$ cat config.mk
export PLATFORM = ihp-sg13g2
export DESIGN_NAME = booth_multiplier
export DESIGN_NICKNAME = d
export VERILOG_FILES = /design/src/rtl/booth_multiplier.sv
export SDC_FILE = /design/constraint.sdc
export NUM_CORES = 1
export LEC_CHECK = 0
export ABC_AREA = 0
export ABC_CLOCK_PERIOD_IN_PS = 2530
export BUFFER_PORTS_ARGS = -buffer_cell sg13g2_buf_2
export CAP_MARGIN = 10
export CORE_MARGIN = 20
export CORE_UTILIZATION = 35
export CTS_CLUSTER_DIAMETER = 150
export DETAILED_ROUTE_END_ITERATION = 8
export GPL_TIMING_DRIVEN = 1
export PLACE_DENSITY_LB_ADDON = 0.15
export SYNTH_ARGS = -nofsm -noshare
export SYNTH_HDL_FRONTEND = slang
export SYNTH_SLANG_ARGS = --single-unit
$ cat constraint.sdc
create_clock -name clk -period 2.53 [get_ports clk]
set_input_delay 0.506 -clock clk [delete_from_list [all_inputs] [get_ports clk]]
set_output_delay 0.506 -clock clk [all_outputs]
set_load 0.005 [all_outputs]
$ cat src/rtl/booth_multiplier.sv
// ---------------------------------------------------------------------------
// booth_multiplier
//   Sequential radix-2 Booth multiplier for signed two's-complement operands.
//   One Booth step per clock. A product appears WIDTH+1 edges after the edge
//   that samples start. The valid pulse lasts one cycle. The result is held
//   until the next product is ready.
//
// Ports
//   clk           in   system clock, rising edge
//   reset         in   asynchronous active-high reset
//   start         in   request a multiplication; sampled only when idle
//   multiplicand  in   WIDTH-bit signed operand M
//   multiplier    in   WIDTH-bit signed operand Q
//   mult_result   out  2*WIDTH-bit signed product M*Q (registered, held)
//   valid         out  one-cycle pulse marking a new mult_result
//   busy          out  high while a multiplication is in progress
// ---------------------------------------------------------------------------
module booth_multiplier #(
   parameter int unsigned WIDTH = 8
) (
   input  logic                 clk,
   input  logic                 reset,
   input  logic                 start,
   input  logic [WIDTH-1:0]     multiplicand,
   input  logic [WIDTH-1:0]     multiplier,
   output logic [2*WIDTH-1:0]   mult_result,
   output logic                 valid,
   output logic                 busy
);

   localparam int unsigned AW = WIDTH + 1;            // accumulator width
   localparam int unsigned CW = $clog2(WIDTH + 1);    // step counter width
   localparam int unsigned RW = 2 * WIDTH;            // product width

   localparam logic [1:0] S_IDLE = 2'd0;
   localparam logic [1:0] S_CALC = 2'd1;
   localparam logic [1:0] S_DONE = 2'd2;

   logic [1:0]    r_state, w_state_nxt;
   logic [AW-1:0] r_acc,   w_acc_nxt;
   logic [AW-1:0] r_m,     w_m_nxt;
   logic [WIDTH-1:0] r_q,  w_q_nxt;
   logic          r_qm1,   w_qm1_nxt;
   logic [CW-1:0] r_count, w_count_nxt;
   logic [RW-1:0] r_result, w_result_nxt;
   logic          r_valid, w_valid_nxt;
   logic          r_busy,  w_busy_nxt;

   logic [AW-1:0] w_sum;

   // Booth recoding of {q0, q-1}: add M on 01, subtract M on 10, else hold.
   // The extra accumulator bit keeps -M representable for M = -2^(WIDTH-1).
   always_comb begin
      w_sum = r_acc;
      case ({r_q[0], r_qm1})
         2'b01:   w_sum = r_acc + r_m;
         2'b10:   w_sum = r_acc - r_m;
         default: w_sum = r_acc;
      endcase
   end

   // Next-state and next-register logic.
   always_comb begin
      w_state_nxt  = r_state;
      w_acc_nxt    = r_acc;
      w_m_nxt      = r_m;
      w_q_nxt      = r_q;
      w_qm1_nxt    = r_qm1;
      w_count_nxt  = r_count;
      w_result_nxt = r_result;
      w_valid_nxt  = 1'b0;
      w_busy_nxt   = r_busy;

      case (r_state)
         S_IDLE: begin
            if (start) begin
               w_m_nxt     = {multiplicand[WIDTH-1], multiplicand};
               w_q_nxt     = multiplier;
               w_acc_nxt   = '0;
               w_qm1_nxt   = 1'b0;
               w_count_nxt = CW'(WIDTH);
               w_busy_nxt  = 1'b1;
               w_state_nxt = S_CALC;
            end
         end

         S_CALC: begin
            // Arithmetic shift right of {acc, q, q-1} after the add/sub.
            w_acc_nxt   = {w_sum[AW-1], w_sum[AW-1:1]};
            w_q_nxt     = {w_sum[0], r_q[WIDTH-1:1]};
            w_qm1_nxt   = r_q[0];
            w_count_nxt = r_count - CW'(1);
            if (r_count == CW'(1)) begin
               w_state_nxt = S_DONE;
            end
         end

         S_DONE: begin
            w_result_nxt = {r_acc[WIDTH-1:0], r_q};
            w_valid_nxt  = 1'b1;
            w_busy_nxt   = 1'b0;
            w_state_nxt  = S_IDLE;
         end

         default: begin
            w_state_nxt = S_IDLE;
            w_busy_nxt  = 1'b0;
         end
      endcase
   end

   // State and datapath registers; reset aborts any operation in flight.
   always_ff @(posedge clk or posedge reset) begin
      if (reset) begin
         r_state  <= S_IDLE;
         r_acc    <= '0;
         r_m      <= '0;
         r_q      <= '0;
         r_qm1    <= 1'b0;
         r_count  <= '0;
         r_result <= '0;
         r_valid  <= 1'b0;
         r_busy   <= 1'b0;
      end else begin
         r_state  <= w_state_nxt;
         r_acc    <= w_acc_nxt;
         r_m      <= w_m_nxt;
         r_q      <= w_q_nxt;
         r_qm1    <= w_qm1_nxt;
         r_count  <= w_count_nxt;
         r_result <= w_result_nxt;
         r_valid  <= w_valid_nxt;
         r_busy   <= w_busy_nxt;
      end
   end

   assign mult_result = r_result;
   assign valid       = r_valid;
   assign busy        = r_busy;

endmodule

### Word-level counts from Yosys, hierarchy flattened

Index checks and enable logic that the tools add are counted.

* flip-flop bits (word level): 50
* output and inout bits: 18
* bits of input ports: 19
* logic and storage cells: 41

* bitwise gates (word level): 1
* equality and inequality tests: 7
* multiplexer cells: 15
* add/subtract/negate cells: 3
* reductions and logical operators: 6

Operators by type and width (number)
* $pmux W9 S2: 2
* $pmux W8 S2: 1
* $add A9 B9 Y9: 1
* $mux W9: 1
* $sub A9 B9 Y9: 1
* $mux W8: 1
* $pmux W4 S2: 1
* $reduce_and A2 Y1: 4
* $eq A2 B1 Y1 const B: 2
* $eq A2 B2 Y1 const B: 2
* $eq A4 B1 Y1 const B: 1
* $mux W2: 2
* $mux W4: 1
* $ne A2 B2 Y1 const B: 2
* $pmux W1 S2: 2
* $pmux W2 S2: 1
* $sub A4 B1 Y4 const B: 1
* $mux W1: 3
* $logic_not A2 Y1: 1
* $reduce_bool A2 Y1: 1
* $not A1 Y1: 1

### Depth between registers and ports, before layout

* word-level depth: 3
* mapped depth: 12
* mapped depth without buffers: 10

### Worst setup path before layout

No wires, ideal clock.

* path kind: flip-flop to flip-flop
* from: reg r_q[0]
* to: reg r_acc[4]
* required time: 2.411 ns
* data arrival time: 1.457 ns
* setup time: 0.119 ns
* period minus slack after synthesis: 1.576 ns
* slack: 0.954 ns
* buffers on the path: 0
* cell stages (with the launch flop): 11
* cells stage by stage: dfrbpq_1 -> nor2b_1 -> nor2_1 -> xnor2_1 -> nor2_1 -> or4_1 -> a21oi_2 -> o21ai_1 -> xnor2_1 -> or4_1 -> nand3_1

* cells in the longest elaborated chain, start to end: 3
* elaborated cells between the ends (all ways): 4
* classes of those cells: eq/ne (2); mux (2)

Ends and longest elaborated chain
* start, declared: line 42 `logic [WIDTH-1:0] r_q, w_q_nxt;`
* start signal, assigned: line 128 `r_q <= w_q_nxt;`
* $eq A2 B2 Y1 / $eq A2 B1 Y1 (equally long branches): line 55 `case ({r_q[0], r_qm1})`
* $pmux W9 S2 (*): line 55
* $pmux W9 S2 (*): line 74 `case (r_state)`
* end signal, assigned: line 126 `r_acc <= w_acc_nxt;`
* end, declared: line 40 `logic [AW-1:0] r_acc, w_acc_nxt;`

Every way passes the cells marked *; elsewhere a longest branch is shown, timed or not.
A chain may end at the register's enable or synchronous reset.

### Worst setup path after layout

Same ends and word-level chain as after synthesis.

==> impl_metrics.json <==
{
  "outcome": "complete, no violations",
  "finalSetupViolations": 0,
  "fin_ws_ps": 725,
  "overflow": 0,
  "antenna_cells": 0,
  "cts_setup_buffers": 0,
  "cts_resized": 0,
  "metal4_length_microns": 130,
  "gr-usage-metal4_pct": 0.242,
  "wirelength_microns": 8700,
  "holdWs_ps": 298,
  "clk_pin_slew_ps": 50,
  "synth_top_area_cell": "dfrbpq_1",
  "power_w": 0.00340,
  "drive_gt1_share_pct": 14.3,
  "hold_viol": 0,
  "final_max_slew_viol_count": 0,
  "rsz0062_at_grt": "false",
  "taps": 0,
  "clock_sinks": 49,
  "wl_metal2_microns": 4750,
  "fin_nets": 364,
  "postCtsHoldBufs": 0,
  "place_worst_setup_slack_ps": 731,
  "area_growth_pct": 10.9,
  "max_stage_delay_ps": 300,
  "ios": 37,
  "cp-end-kind": "flip-flop",
  "synth_top_area_share_pct": 49.4,
  "path_class": "reg2reg",
  "tns_ps": 0,
  "path_cells": "nor2b_1 > nor2_1 > xnor2_1 > nor2_1 > or4_1 > a21oi_2 > o21ai_1 > xnor2_1 > or4_1 > nand3_1",
  "finalCritPeriodShare_pct": 71.4,
  "routed-wl-metal3_microns": 3820,
  "clock_latency_ps": 240,
  "period_minus_slack_ps": 1810,
  "critical_path.slowest_cell": "or4_1",
  "core-area_sq_um": 13300,
  "timing.fmax_mhz": 554,
  "p_leak_nw": 517,
  "syn_inst": 289,
  "cp_max_fo": 7,
  "seq_area_frac_synth_pct": 49.4,
  "vias": 2105,
  "worstPathRequired_ps": 2650,
  "grt_max_degree": 9,
  "skew_ps": 6.71,
  "antenna_left": 0,
  "maxCapViolations": 0,
  "cp.arrival_ps": 1930,
  "grt_usage_pct": 5.07,
  "drt-vias-per-instance": 6.01,
  "slew-limit-headroom_pct": 81.8,
  "hpwl_microns": 6780,
  "die_w_microns": 158,
  "grt_pass1_wl_microns": 14200,
  "p_per_area_nw_per_um2": 632,
  "timing.critical_path.from_type": "flip-flop",
  "synth_seq_cells": 49,
  "firstDrtPassIters": 4,
  "grt_use_metal3_pct": 8.14,
  "drc": 0,
  "synth.area.top_cells": "dfrbpq_1 49%, mux2_1 7.8%, o21ai_1 6.5%",
  "synth_most_common_cell": "dfrbpq_1",
  "peakVddDrop_v": 0.00711,
  "antenna_found_initial": 0,
  "fp.dieH_microns": 158,
  "worst-path-buf-inv": 0,
  "port_buffers": 36,
  "synth_nets": 308,
  "grt-busiest-layer": "Metal2",
  "drv_fanout": 0,
  "fin_cells": 350,
  "synth_ff_type": "dfrbpq_1",
  "cts_tree": "done",
  "gp_congestion": 0.475,
  "worst_slew_pin_slew_ps": 456,
  "start_util_pct": 36.4,
  "synth.top_cells.by_count": "49 x dfrbpq_1, 35 x o21ai_1, 30 x nand2_1",
  "grt_pass1_vias": 2254,
  "h-tree-depth": 3,
  "clock-root-buffer": "buf_4",
  "drt_iter0_markers": 56,
  "ys_types": 31,
  "cts_buffers": 9,
  "hold_path_class": "reg2reg",
  "rows": 30,
  "synthesis.area_sq_um": 4860,
  "synth_warnings": 1,
  "syn_avg_cell_area_sq_um": 16.8,
  "post-place-cells": 334,
  "wl_per_cell_microns": 24.9,
  "metal2_usage_pct": 12.4,
  "dieArea_sq_um": 24900,
  "critPathTopFamily": "simple AND/OR/NAND/NOR gates",
  "cts_max_path_buffers": 2
}
[cell families (layout without fill, tap and decap cells)]
group / Yosys count / after routing / share of synthesized area [%]
AO/OA/AOI/OAI: 69 / 69 / 13.7
AND/OR/NAND/NOR: 109 / 109 / 20.2
XOR/XNOR: 16 / 16 / 4.78
buffers and inverters: 25 / 86 / 4.04
multiplexers: 21 / 21 / 7.85
flip-flops: 49 / 49 / 49.4
[worst paths after layout]
kind / startpoint / to / slack, ps / cells past startpoint
max in group asynchronous: reset / r_m[2] / 1470 / 4
min in group asynchronous: reset / busy / 540 / 2
worst min-delay path: mult_result[8] / mult_result[8] / 300 / 2
worst max-delay path: r_q[0] / r_acc[4] / 720 / 10
worst max register to register: r_q[0] / r_acc[4] / 720 / 10
worst min register to register: mult_result[8] / mult_result[8] / 300 / 2
[layer usage]
metal | vias up | part of all wire (%)
Metal1 | 1152 | -
Metal3 | 28 | 44
Metal4 | 0 | 1.5
Metal2 | 925 | 55
Metal5 | - | 0
[cell type report]
| type | instances | area (sq um) |
|---|---|---|
| Fill cell | 852 | 7950 |
| Clock inverter | 7 | 38.1 |
| Clock buffer | 9 | 131 |
| Multi-Input combinational cell | 215 | 2260 |
| Timing Repair Buffer | 61 | 508 |
| Inverter | 9 | 49.0 |
| Sequential cell | 49 | 2400 |
[metrics by stage]
| stage | instance area (sq um) | util (%) |
|---|---|---|
| floorplan | 4860 | - |
| global placement | 5220 | 39.1 |
| detailed placement | 5220 | 39.1 |
| CTS | 5390 | 40.4 |
| finish | 5390 | 40.4 |
| global route | 5390 | 40.4 |
[sequential cells by signal, indices dropped and copies added, names as in the netlist]
register and flops:
mult_result 16, r_acc 8, r_m 8, r_q 8
r_count 4, r_state 2, busy 1, r_qm1 1
valid 1
[cells in the final DEF, fill, tap and decap left out, drive strengths merged, types with 8 or more instances in the layout]
cell and instances:
nand2 31, mux2 21, buf 70, inv 16
nor2 17, and2 8, dfrbpq 49, xnor2 12
o21ai 35, nor2b 13, nand3 10, a21oi 25
[worst register-to-register path: stages, from the launching register on]
cell and delay (ps):
dfrbpq_1 250, nor2b_1 280, nor2_1 100, xnor2_1 170, nor2_1 70, or4_1 300, a21oi_2 120, o21ai_1 80
xnor2_1 120, or4_1 170, nand3_1 40
[power by group]
part / total, W / switching (W) / internal [W]
Clock: 0.000318 / 0.000178 / 0.000140
Sequential: 0.00172 / 0.000198 / 0.00153
Combinational: 0.00136 / 0.000726 / 0.000637
Total: 0.00340 / 0.00110 / 0.00230
No activity file was read; power rests on OpenSTA's default activity.
